File: config.mk
export PLATFORM = asap7
export DESIGN_NAME = axi_write_arbiter
export DESIGN_NICKNAME = d
export VERILOG_FILES = /design/src/rtl/axi_write_arbiter.sv
export SDC_FILE = /design/constraint.sdc
export NUM_CORES = 1
export LEC_CHECK = 0
export BUFFER_PORTS_ARGS = -buffer_cell BUFx2_ASAP7_75t_R
export CORE_ASPECT_RATIO = 0.8
export CORE_UTILIZATION = 40
export CORNER = BC
export DETAILED_ROUTE_END_ITERATION = 12
export PLACE_DENSITY = 0.84
export SLEW_MARGIN = 20
export SYNTH_ARGS = -nofsm -noshare
export SYNTH_HDL_FRONTEND = slang
export SYNTH_SLANG_ARGS = --single-unit
File: constraint.sdc
# times in ps, capacitances in fF
create_clock -name ACLK -period 210 [get_ports ACLK]
set_input_delay 42 -clock ACLK [delete_from_list [all_inputs] [get_ports ACLK]]
set_output_delay 42 -clock ACLK [all_outputs]
set_load 2 [all_outputs]
File: src/rtl/axi_write_arbiter.sv
// axi_write_arbiter: round-robin share of one AXI3 write port between two masters,
// one transaction in flight, grant held from AW through B, WLAST regenerated from AWLEN.
module axi_write_arbiter #(
    parameter int buswidth = 32
) (
    input  logic                ACLK,
    input  logic                ARESET,
    input  logic                m0_AWID,
    input  logic [31:0]         m0_AWADDR,
    input  logic [3:0]          m0_AWLEN,
    input  logic [2:0]          m0_AWSIZE,
    input  logic [1:0]          m0_AWBURST,
    input  logic                m0_AWVALID,
    output logic                m0_AWREADY,
    input  logic                m0_WID,
    input  logic [buswidth-1:0] m0_WDATA,
    input  logic [3:0]          m0_WSTRB,
    input  logic                m0_WLAST,
    input  logic                m0_WVALID,
    output logic                m0_WREADY,
    output logic                m0_BID,
    output logic [1:0]          m0_BRESP,
    output logic                m0_BVALID,
    input  logic                m0_BREADY,
    input  logic                m1_AWID,
    input  logic [31:0]         m1_AWADDR,
    input  logic [3:0]          m1_AWLEN,
    input  logic [2:0]          m1_AWSIZE,
    input  logic [1:0]          m1_AWBURST,
    input  logic                m1_AWVALID,
    output logic                m1_AWREADY,
    input  logic                m1_WID,
    input  logic [buswidth-1:0] m1_WDATA,
    input  logic [3:0]          m1_WSTRB,
    input  logic                m1_WLAST,
    input  logic                m1_WVALID,
    output logic                m1_WREADY,
    output logic                m1_BID,
    output logic [1:0]          m1_BRESP,
    output logic                m1_BVALID,
    input  logic                m1_BREADY,
    output logic                s_AWID,
    output logic [31:0]         s_AWADDR,
    output logic [3:0]          s_AWLEN,
    output logic [2:0]          s_AWSIZE,
    output logic [1:0]          s_AWBURST,
    output logic                s_AWVALID,
    input  logic                s_AWREADY,
    output logic                s_WID,
    output logic [buswidth-1:0] s_WDATA,
    output logic [3:0]          s_WSTRB,
    output logic                s_WLAST,
    output logic                s_WVALID,
    input  logic                s_WREADY,
    input  logic                s_BID,
    input  logic [1:0]          s_BRESP,
    input  logic                s_BVALID,
    output logic                s_BREADY,
    output logic                grant,
    output logic                busy,
    output logic                err_wlast
);
    localparam logic [1:0] IDLE = 2'd0, ADDR = 2'd1, DATA = 2'd2, RESP = 2'd3;
    logic [1:0] state_q, state_d;
    logic       grant_q, grant_d, last_q, last_d, err_q, err_d;
    logic [3:0] beat_q, beat_d, len_q, len_d;
    logic       in_addr, in_data, in_resp, g, beat_last, m_wlast;
    assign g         = grant_q;
    assign in_addr   = state_q == ADDR;
    assign in_data   = state_q == DATA;
    assign in_resp   = state_q == RESP;
    assign beat_last = beat_q == len_q;
    assign m_wlast   = g ? m1_WLAST : m0_WLAST;
    // Payloads are zeroed outside their phase so the slave never sees stale data.
    assign s_AWID     = in_addr ? (g ? m1_AWID : m0_AWID) : 1'b0;
    assign s_AWADDR   = in_addr ? (g ? m1_AWADDR : m0_AWADDR) : '0;
    assign s_AWLEN    = in_addr ? (g ? m1_AWLEN : m0_AWLEN) : '0;
    assign s_AWSIZE   = in_addr ? (g ? m1_AWSIZE : m0_AWSIZE) : '0;
    assign s_AWBURST  = in_addr ? (g ? m1_AWBURST : m0_AWBURST) : '0;
    assign s_AWVALID  = in_addr && (g ? m1_AWVALID : m0_AWVALID);
    assign m0_AWREADY = in_addr && !g && s_AWREADY;
    assign m1_AWREADY = in_addr && g && s_AWREADY;
    assign s_WID      = in_data ? (g ? m1_WID : m0_WID) : 1'b0;
    assign s_WDATA    = in_data ? (g ? m1_WDATA : m0_WDATA) : '0;
    assign s_WSTRB    = in_data ? (g ? m1_WSTRB : m0_WSTRB) : '0;
    assign s_WLAST    = in_data && beat_last;
    assign s_WVALID   = in_data && (g ? m1_WVALID : m0_WVALID);
    assign m0_WREADY  = in_data && !g && s_WREADY;
    assign m1_WREADY  = in_data && g && s_WREADY;
    assign s_BREADY   = in_resp && (g ? m1_BREADY : m0_BREADY);
    assign m0_BVALID  = in_resp && !g && s_BVALID;
    assign m1_BVALID  = in_resp && g && s_BVALID;
    assign m0_BID     = (in_resp && !g) ? s_BID : 1'b0;
    assign m1_BID     = (in_resp && g) ? s_BID : 1'b0;
    assign m0_BRESP   = (in_resp && !g) ? s_BRESP : 2'b00;
    assign m1_BRESP   = (in_resp && g) ? s_BRESP : 2'b00;
    assign grant      = grant_q;
    assign busy       = state_q != IDLE;
    assign err_wlast  = err_q;
    always_comb begin
        state_d = state_q;
        grant_d = grant_q;
        last_d  = last_q;
        beat_d  = beat_q;
        len_d   = len_q;
        err_d   = err_q;
        case (state_q)
            IDLE: if (m0_AWVALID || m1_AWVALID) begin
                grant_d = (m0_AWVALID && m1_AWVALID) ? ~last_q : m1_AWVALID;
                state_d = ADDR;
            end
            ADDR: if (s_AWVALID && s_AWREADY) begin
                len_d   = g ? m1_AWLEN : m0_AWLEN;
                beat_d  = 4'd0;
                state_d = DATA;
            end
            DATA: if (s_WVALID && s_WREADY) begin
                beat_d  = beat_last ? beat_q : beat_q + 4'd1;
                err_d   = err_q | (m_wlast != beat_last);
                state_d = beat_last ? RESP : DATA;
            end
            default: if (s_BVALID && s_BREADY) begin
                last_d  = grant_q;
                state_d = IDLE;
            end
        endcase
    end
    always_ff @(posedge ACLK or posedge ARESET) begin
        if (ARESET) begin
            state_q <= IDLE;
            grant_q <= 1'b0;
            last_q  <= 1'b1;
            beat_q  <= 4'd0;
            len_q   <= 4'd0;
            err_q   <= 1'b0;
        end else begin
            state_q <= state_d;
            grant_q <= grant_d;
            last_q  <= last_d;
            beat_q  <= beat_d;
            len_q   <= len_d;
            err_q   <= err_d;
        end
    end
endmodule
==> results of run 1 <==
==> sequential cells by signal (all words and copies together) (netlist names) <==
signal and cells:
beat_q 4, grant 1, state_q 2, err_wlast 1
len_q 4, last_q 1
==> final timing paths <==
path	from	endpoint	slack [ps]
max	grant	s_AWLEN[3]	-22
min	ARESET	err_wlast	22
max reg2reg	grant	beat_q[0]	-8
min reg2reg	err_wlast	err_wlast	46
max in group asynchronous	ARESET	last_q	149
min in group ACLK	s_BVALID	state_q[1]	28
==> layout make-up <==
cell class	count	area, um2	share of cell area (%)
clock buffers	4	0.379	0.574
inverters	10	0.554	0.839
multi-input cells	318	29.9	45.2
flip-flops and latches	13	4.93	7.46
well taps	62	1.81	2.74
tie cells	13	0.569	0.861
repair buffers	322	27.9	42.2
repair inverters	1	0.102	0.154
==> kinds of logic after synthesis <==
| kind of cell | Yosys count | synth area share (%) |
|---|---|---|
| compound gates | 104 | 25.5 |
| xor+xnor | 5 | 2.25 |
| buf+inv | 42 | 8.27 |
| flops | 13 | 13.3 |
| other cells | 1 | 0.118 |
| simple gates | 209 | 50.6 |
==> worst reg2reg max path: stages, from the launching register on <==
cell         delay [ps]
DFFASRHQNx1          46
BUFx6f               25
BUFx6f               18
INVx5                 6
BUFx6f               13
BUFx3                13
BUFx3                12
AOI21x1              11
OR4x1                38
AND2x4               18
AO21x2               16
==> metal layers <==
metal / vias to the layer above / track usage, % / share of wire [%] / routed length (um)
M5: 6 / 8.58 / 11 / 179
M7: - / 0 / 0 / 0
M4: 165 / 8.87 / 17 / 278
M1: 1815 / - / - / -
M2: 2296 / 23.8 / 28 / 441
M3: 462 / 24.4 / 43 / 683
M6: 6 / 0.659 / 0.44 / 7
==> where the power goes <==
group	switching, W	internal, W	leakage [nW]
registers	0.0000375	0.000150	1.53
logic	0.000941	0.00133	47.4
clock network	0.0000317	0.0000402	0.272
==> per-stage QoR <==
stage	cells	instance area (um2)	setup WS (ps)
finish	743	66.1	-21.8
global route	743	66.1	-24.1
CTS	728	63.5	-19.5
detailed placement	702	58.2	8.54
global placement	702	58.2	10.6
floorplan	386	37.5	14.0
==> layout by cell type, fill, tap and decap left out, types with 3 or more instances in the layout <==
master       instances
BUFx2              212
AND2x2             155
AO21x1              89
BUFx3               81
BUFx6f              20
AND3x1              19
AND2x4              14
DFFASRHQNx1         13
TIEHIx1             13
BUFx12f              9
INVx1                8
NAND2x1              8
OA21x2               6
AO21x2               3
AOI21x1              3
OR4x1                3
BUFx4                3
==> timing repair <==
action / CTS / global route
setup buffers: 17 / 11
setup endpoints to repair: 95 / 99
pin swaps: 7 / 15
cloned: 5 / 4
gates resized for setup: 95 / 36
==> run summary, run 1 <==
Crit start category - register
Vias in the first global route - 4622
P_leak - 49.2 nW
Outcome - finished, violations left
Mean area per synthesized cell - 0.0989 um2
ANT cells - 0
Total gr overflow - 0
Syn. warnings - 1
Clock Tree Root - BUFx4
Critical Path Sink Type - primary output
RSZ-0062 raised after global routing - true
Critical path class - register to primary output
Slew margin rel. - 73.9%
Final Cycle Share - 110%
TritonCTS clock tree - done
IO Port Bufs - 271
Peak supply drop - 13.9 mV
CP Depth - 6
Min Tclk post-route - 232 ps
Area of the mapped netlist - 37.0 um2
Netlist cell types - 29
# setup viols final - 93
Fillers - 480
Total global-route track usage - 13.3%
# IOs - 272
Starting Density - 41.3%
Seq cells post-synth - 13
First-pass GRT wire length - 2.30 mm
Antenna Violating Nets Remaining - 0
CP peak stage delay - 46 ps
Initial DRT Pass Iterations - 4
Synth area leader - AND2x2
Synthesis-to-finish area growth - 78.5%
Reg clk slew, reported paths - 13 ps
Failing checks - negative setup slack
CTS buffer count - 3
Crit path buf inv count - 4
Synth top cells by count - AND2x2, AO21x1, BUFx2, AND3x1, DFFASRHQNx1
Async set-or-reset flop fraction in the synthesized netlist - 100%
Die width - 12.8 um
Slew @ Worst Pin - 83.6 ps
Power Dens Cells - 38400 nW/um2
Die Area - 135 um2
CTS Hold Buffers Added - 0
# DRC - 0
Drt total wl - 1.59 mm
Clock sinks - 13
Fin nets - 856
Clock insertion delay at the later pin of the skew report - 37 ps
Worst Path Required - 168 ps
Placed wire-length estimate - 1.24 mm
Final worst slack - -21.8 ps
Syn Inst Count - 374
Largest net degree at the start of global routing - 35
Die height - 10.6 um
Clock Skew - 1.41 ps
Max H-tree Level - 1
Synth top area cells - AND2x2, AO21x1, DFFASRHQNx1, BUFx2, AND3x1
Vias per inst - 6.39
Most common cell in the synthesized netlist - AND2x2
Seq/Total Area, Yosys - 13.3%
Detail-routed net length per standard cell - 2.14 um
Placer Congestion - 0.609
Hold WC Path Type - primary input to asynchronous set/reset pin
Routed vias - 4750
Final hold slack - 22.2 ps
Crit path max fanout - 22
Placeable Area - 89.5 um2
Worst-path cell with the longest stage delay - DFFASRHQNx1
Hold Vio Cnt, Final - 0
Rows - 31
Synth Flop Type - DFFASRHQNx1
Sum Neg Setup Slack - -1604 ps
CP delay by family, top - buffers and inverters
Initial DRC Count - 38
FMAX - 4310 MHz
Total power - 0.00253 W
Share of layout cells above drive strength 1 - 75.8%
Max Cap Viol - 0
R2R cell count - 10
Fin. max-slew vios - 0
Post-synth top area share - 39.5%
Final Util - 73.8%
CP cell instances - BUFx6f -> INVx8 -> BUFx12f -> AO21x1 -> AND2x2 -> BUFx3
Max clock buf depth - 2
Worst EP arrival - 190 ps
Note: power is estimated with default switching activity, not from simulation.
==> inputs of run 2 (changes only) <==
--- a/config.mk
+++ b/config.mk
@@ -5,10 +5,11 @@
 export SDC_FILE = /design/constraint.sdc
 export NUM_CORES = 1
 export LEC_CHECK = 0
-export BUFFER_PORTS_ARGS = -buffer_cell BUFx2_ASAP7_75t_R
+export BUFFER_PORTS_ARGS = -buffer_cell BUFx3_ASAP7_75t_R
 export CORE_ASPECT_RATIO = 0.8
 export CORE_UTILIZATION = 40
 export CORNER = BC
+export CTS_CLUSTER_SIZE = 28
 export DETAILED_ROUTE_END_ITERATION = 12
 export PLACE_DENSITY = 0.84
 export SLEW_MARGIN = 20
==> run summary, run 2 (synthesis gave the netlist of run 1 again) <==
Internal Power - 0.00153 W (was 0.00152 W)
Critical path class - register to primary output (unchanged)
Post-route cell area - 67.9 um2 (was 66.1 um2)
Max H-tree Level - 1 (unchanged)
Failing checks - negative setup slack (unchanged)
Crit start category - register (unchanged)
Power Dens Cells - 37100 nW/um2 (was 38400 nW/um2)
Total power - 0.00252 W (was 0.00253 W)
Detail-routed net length per standard cell - 2.10 um (was 2.14 um)
Max clock buf depth - 2 (unchanged)
Post-Layout Cell Count - 739 (was 743)
CTS Hold Buffers Added - 0 (unchanged)
Min Tclk post-route - 230 ps (was 232 ps)
Placed wire-length estimate - 1.30 mm (was 1.24 mm)
M2 Wirelength - 425 um (was 441 um)
Vias in the first global route - 4508 (was 4622)
Fin nets - 852 (was 856)
Rows - 31 (unchanged)
Synthesis-to-finish area growth - 83.4% (was 78.5%)
Initial DRT Pass Iterations - 4 (unchanged)
Fillers - 490 (was 480)
Placer Congestion - 0.615 (was 0.609)
Final Cycle Share - 110% (about the same)
Worst EP arrival - 188 ps (was 190 ps)
Dpl cells - 706 (was 702)
FMAX - 4350 MHz (was 4310 MHz)
Outcome - finished, violations left (unchanged)
Worst Path Required - 168 ps (about the same)
Die Area - 135 um2 (unchanged)
ANT cells - 0 (unchanged)
Routed wl M3 - 633 um (was 683 um)
# setup viols final - 89 (was 93)
Sw Share - 39.3% (was 39.9%)
Placed instance area - 62.7 um2 (was 58.2 um2)
Placeable Area - 89.5 um2 (unchanged)
Clock insertion delay at the later pin of the skew report - 37 ps (about the same)
Total gr overflow - 0 (unchanged)
Hold Vio Cnt, Final - 0 (unchanged)
Critical Path Sink Type - primary output (unchanged)
P_leak - 52.5 nW (was 49.2 nW)
Hold WC Path Type - primary input to asynchronous set/reset pin (unchanged)
Routed vias - 4654 (was 4750)
Vias per inst - 6.30 (was 6.39)
Initial DRC Count - 62 (was 38)
Most common cell after layout, fill and taps aside - BUFx3 (was BUFx2)
Total global-route track usage - 13.3% (about the same)
Clock network fraction of total power - 2.9% (was 2.8%)
Regs by FF count - beat_q x4, len_q x4, state_q x2 (unchanged)
Largest net degree at the start of global routing - 29 (was 35)
Fin. max-slew vios - 0 (unchanged)
# IOs - 272 (unchanged)
Most frequent cells in the layout - BUFx3, AND2x2, AO21x1 (was BUFx2, AND2x2, AO21x1)
Clock Tree Root - BUFx4 (unchanged)
Slew margin rel. - 73.5% (was 73.9%)
Max Cap Viol - 0 (unchanged)
Clock Skew - 1.37 ps (was 1.41 ps)
Psw - 0.000989 W (was 0.00101 W)
Crit path max fanout - 23 (was 22)
Antenna Violating Nets Remaining - 0 (unchanged)
Peak supply drop - 13.6 mV (was 13.9 mV)
CTS buffer count - 3 (unchanged)
First-pass GRT wire length - 2.28 mm (was 2.30 mm)
Final Util - 75.8% (was 73.8%)
Register share of total power - 7.4% (about the same)
Final worst slack - -20.1 ps (was -21.8 ps)
Reg clk slew, reported paths - 13 ps (about the same)
M4 wire length - 304 um (was 278 um)
IO Port Bufs - 271 (unchanged)
# DRC - 0 (unchanged)
Clock sinks - 13 (unchanged)
Slew @ Worst Pin - 84.9 ps (was 83.6 ps)
Final hold slack - 20.8 ps (was 22.2 ps)
Comb power frac - 89.7% (was 89.8%)
Starting Density - 41.3% (unchanged)
Die height - 10.6 um (unchanged)
Die width - 12.8 um (unchanged)
TritonCTS clock tree - done (unchanged)
Share of layout cells above drive strength 1 - 75.6% (was 75.8%)
Drt total wl - 1.55 mm (was 1.59 mm)
RSZ-0062 raised after global routing - true (unchanged)
run 2: changes by cell type in the layout (fill, tap and decap cells not counted), moves of 2 or more:
cell	before	now
AND2x4	14	11
AND2x2	155	158
BUFx3	81	295
BUFx6f	20	14
BUFx2	212	1
BUFx12f	9	7
run 2: per-stage QoR:
step / setup TNS (ps) / setup slack (ps)
floorplan: 0 / 14.0
global placement: 0 / 9.97
detailed placement: 0 / 6.82
CTS: -1079 / -15.1
global route: -1720 / -22.3
finish: -1415 / -20.1
run 2: layout make-up:
cell class	count	area [um2]	share of cell area, %
repair buffers	318	29.9	44.1
multi-input cells	319	29.7	43.8
flip-flops and latches	13	4.93	7.26
well taps	62	1.81	2.66
inverters	10	0.569	0.838
tie cells	13	0.569	0.838
clock buffers	4	0.379	0.559
run 2: layer usage:
layer | part of all wire [%] | global-route usage (%) | vias up
M1 | - | - | 1810
M2 | 27 | 22.5 | 2239
M3 | 41 | 23.8 | 442
M4 | 20 | 11.1 | 163
M5 | 12 | 9.20 | 0
M6 | 0 | 0 | 0
M7 | 0 | 0 | -
run 2: what timing repair did:
action,4_1_cts,5_1_grt
setup endpoints to repair,95,95
cloned,3,2
setup buffers,21,3
resized for setup,26,19
pin swaps,2,5
run 2: worst max-delay path, cell delays in order, from the launching register on:
cell         delay (ps)
DFFASRHQNx1          47
BUFx6f               21
INVx8                11
BUFx12f              17
AO21x1               19
AND2x2               14
BUFx3                13
run 2: path summary, 6_finish.rpt:
path / from / endpoint / slack [ps] / depth (start not counted)
worst max-delay path: grant / s_AWADDR[25] / -20 / 6
worst min-delay path: ARESET / len_q[1] / 21 / 2
min in group ACLK: s_BVALID / state_q[1] / 26 / 3
worst max register to register: grant / len_q[1] / 4 / 8
max in group asynchronous: ARESET / last_q / 150 / 2
worst min register to register: err_wlast / err_wlast / 47 / 2
run 2: power by group through the flow:
| stage | registers (W) | logic [W] | clock network [W] |
|---|---|---|---|
| floorplan | 0.000183 | 0.00137 | 0 |
| CTS | 0.000185 | 0.00217 | 0.0000704 |
| detailed placement | 0.000202 | 0.00193 | 0 |
| global route | 0.000189 | 0.00234 | 0.0000741 |
| finish | 0.000186 | 0.00226 | 0.0000721 |
| global placement | 0.000200 | 0.00191 | 0 |
==> inputs of run 3 (changes only) <==
--- a/config.mk
+++ b/config.mk
@@ -9,6 +9,7 @@
 export CORE_ASPECT_RATIO = 0.8
 export CORE_UTILIZATION = 40
 export CORNER = BC
+export CTS_BUF_LIST = BUFx4_ASAP7_75t_R BUFx8_ASAP7_75t_R
 export CTS_CLUSTER_SIZE = 28
 export DETAILED_ROUTE_END_ITERATION = 12
 export PLACE_DENSITY = 0.84
==> run summary, run 3 (synthesis gave the netlist of run 1 again) <==
Sum Neg Setup Slack - -1368 ps (was -1415 ps)
Psw - 0.00101 W (was 0.000989 W)
Internal Power - 0.00155 W (was 0.00153 W)
Hold WC Path Type - primary input to asynchronous set/reset pin (unchanged)
Sw Share - 39.4% (was 39.3%)
FMAX - 4360 MHz (was 4350 MHz)
Most common cell after layout, fill and taps aside - BUFx3 (unchanged)
Crit path max fanout - 12 (was 23)
Final worst slack - -19.3 ps (was -20.1 ps)
Slew @ Worst Pin - 85.4 ps (was 84.9 ps)
Detail-routed net length per standard cell - 2.14 um (was 2.10 um)
# DRC - 0 (unchanged)
Register share of total power - 7.3% (was 7.4%)
Fin nets - 856 (was 852)
Slew margin rel. - 73.3% (was 73.5%)
TritonCTS clock tree - done (unchanged)
Failing checks - negative setup slack (unchanged)
# setup viols final - 90 (was 89)
Die Area - 135 um2 (unchanged)
Routed vias - 4673 (was 4654)
Regs by FF count - beat_q x4, len_q x4, state_q x2 (unchanged)
Drt total wl - 1.59 mm (was 1.55 mm)
Hold Vio Cnt, Final - 0 (unchanged)
Clock network fraction of total power - 3.0% (was 2.9%)
Die width - 12.8 um (unchanged)
# IOs - 272 (unchanged)
ANT cells - 0 (unchanged)
Starting Density - 41.3% (unchanged)
Synthesis-to-finish area growth - 84.8% (was 83.4%)
M2 Wirelength - 433 um (was 425 um)
Outcome - finished, violations left (unchanged)
Worst Path Required - 168 ps (about the same)
Most frequent cells in the layout - BUFx3, AND2x2, AO21x1 (unchanged)
Min Tclk post-route - 229 ps (was 230 ps)
Largest net degree at the start of global routing - 29 (unchanged)
Total gr overflow - 0 (unchanged)
IO Port Bufs - 271 (unchanged)
Rows - 31 (unchanged)
Placer Congestion - 0.615 (unchanged)
Worst EP arrival - 187 ps (was 188 ps)
Crit start category - register (unchanged)
Peak supply drop - 13.9 mV (was 13.6 mV)
Initial DRT Pass Iterations - 4 (unchanged)
CTS buffer count - 3 (unchanged)
Clock Tree Root - BUFx4 (unchanged)
Final hold slack - 20.9 ps (was 20.8 ps)
Initial DRC Count - 44 (was 62)
Max Cap Viol - 0 (unchanged)
Total power - 0.00256 W (was 0.00252 W)
CTS Hold Buffers Added - 0 (unchanged)
Clock insertion delay at the later pin of the skew report - 37 ps (about the same)
Max clock buf depth - 2 (unchanged)
Total global-route track usage - 13.3% (about the same)
Routed wl M3 - 654 um (was 633 um)
Final Cycle Share - 109% (was 110%)
Die height - 10.6 um (unchanged)
Reg clk slew, reported paths - 14 ps (was 13 ps)
Vias per inst - 6.29 (was 6.30)
First-pass GRT wire length - 2.28 mm (about the same)
Fin. max-slew vios - 0 (unchanged)
P_leak - 52.9 nW (was 52.5 nW)
Critical Path Sink Type - primary output (unchanged)
Placeable Area - 89.5 um2 (unchanged)
Placed wire-length estimate - 1.30 mm (unchanged)
Antenna Violating Nets Remaining - 0 (unchanged)
M4 wire length - 304 um (unchanged)
Share of layout cells above drive strength 1 - 75.9% (was 75.6%)
Clock sinks - 13 (unchanged)
Max H-tree Level - 1 (unchanged)
Critical path class - register to primary output (unchanged)
RSZ-0062 raised after global routing - true (unchanged)
Final Util - 76.4% (was 75.8%)
Clock Skew - 1.74 ps (was 1.37 ps)
Power Dens Cells - 37400 nW/um2 (was 37100 nW/um2)
Comb power frac - 89.7% (about the same)
Vias in the first global route - 4527 (was 4508)
## run 3: changes by cell type in the layout (fill, tap and decap cells not counted), sizes merged
cell / previous run / this run
BUF: 322 / 325
INV: 10 / 11
## run 3: power groups by stage
stage                     registers (W)  clock network, W  logic, W
final                          0.000186         0.0000775   0.00230
after global routing           0.000189         0.0000799   0.00237
after CTS                      0.000185         0.0000763   0.00217
after detailed placement       0.000202                 0   0.00193
after global placement         0.000200                 0   0.00191
after floorplan                0.000183                 0   0.00137
## run 3: repair_timing
action,in CTS,in global routing
gates cloned,3,3
setup buffers,21,6
endpoints found under the setup margin,95,95
resized for setup,26,20
pin swaps,2,4
## run 3: per-stage QoR
stage | std cells | cell area [um2] | setup slack, ps
3_5_place_dp | 706 | 62.7 | 6.82
2_1_floorplan | 386 | 37.5 | 14.0
3_3_place_gp | 706 | 62.7 | 9.97
5_1_grt | 743 | 68.4 | -22.7
4_1_cts | 734 | 66.5 | -15.6
6_report | 743 | 68.4 | -19.3
## run 3: worst max-delay path, stage by stage (launching register included)
cell and delay [ps]:
DFFASRHQNx1 46, BUFx6f 22, BUFx12f 17, AND2x4 15
AO21x2 19, AND2x2 15, BUFx3 13
## run 3: cell type report
class,instances,area [um2]
inverter,10,0.569
timing repair inverter,1,0.0875
multi-input combinational,319,29.8
tie,13,0.569
timing repair buffer,321,30.2
tap,62,1.81
clock buffer,4,0.408
fill,487,21.1
sequential,13,4.93
## run 3: routing by layer
metal / vias up / global-route usage (%) / share of wire, %
M7: - / 0 / 0
M6: 0 / 0 / 0
M5: 0 / 9.39 / 12
M4: 166 / 11.1 / 19
M3: 456 / 23.7 / 41
M2: 2234 / 22.5 / 27
M1: 1817 / - / -
## run 3: worst paths after layout
kind,startpoint,endpoint,slack (ps),depth (start not counted)
min reg2reg,err_wlast,err_wlast,47,2
max reg2reg,grant,len_q[1],6,8
min,ARESET,len_q[1],21,2
max,grant,s_AWVALID,-19,6
max in group asynchronous,ARESET,last_q,150,2
min in group ACLK,s_BVALID,state_q[1],26,3
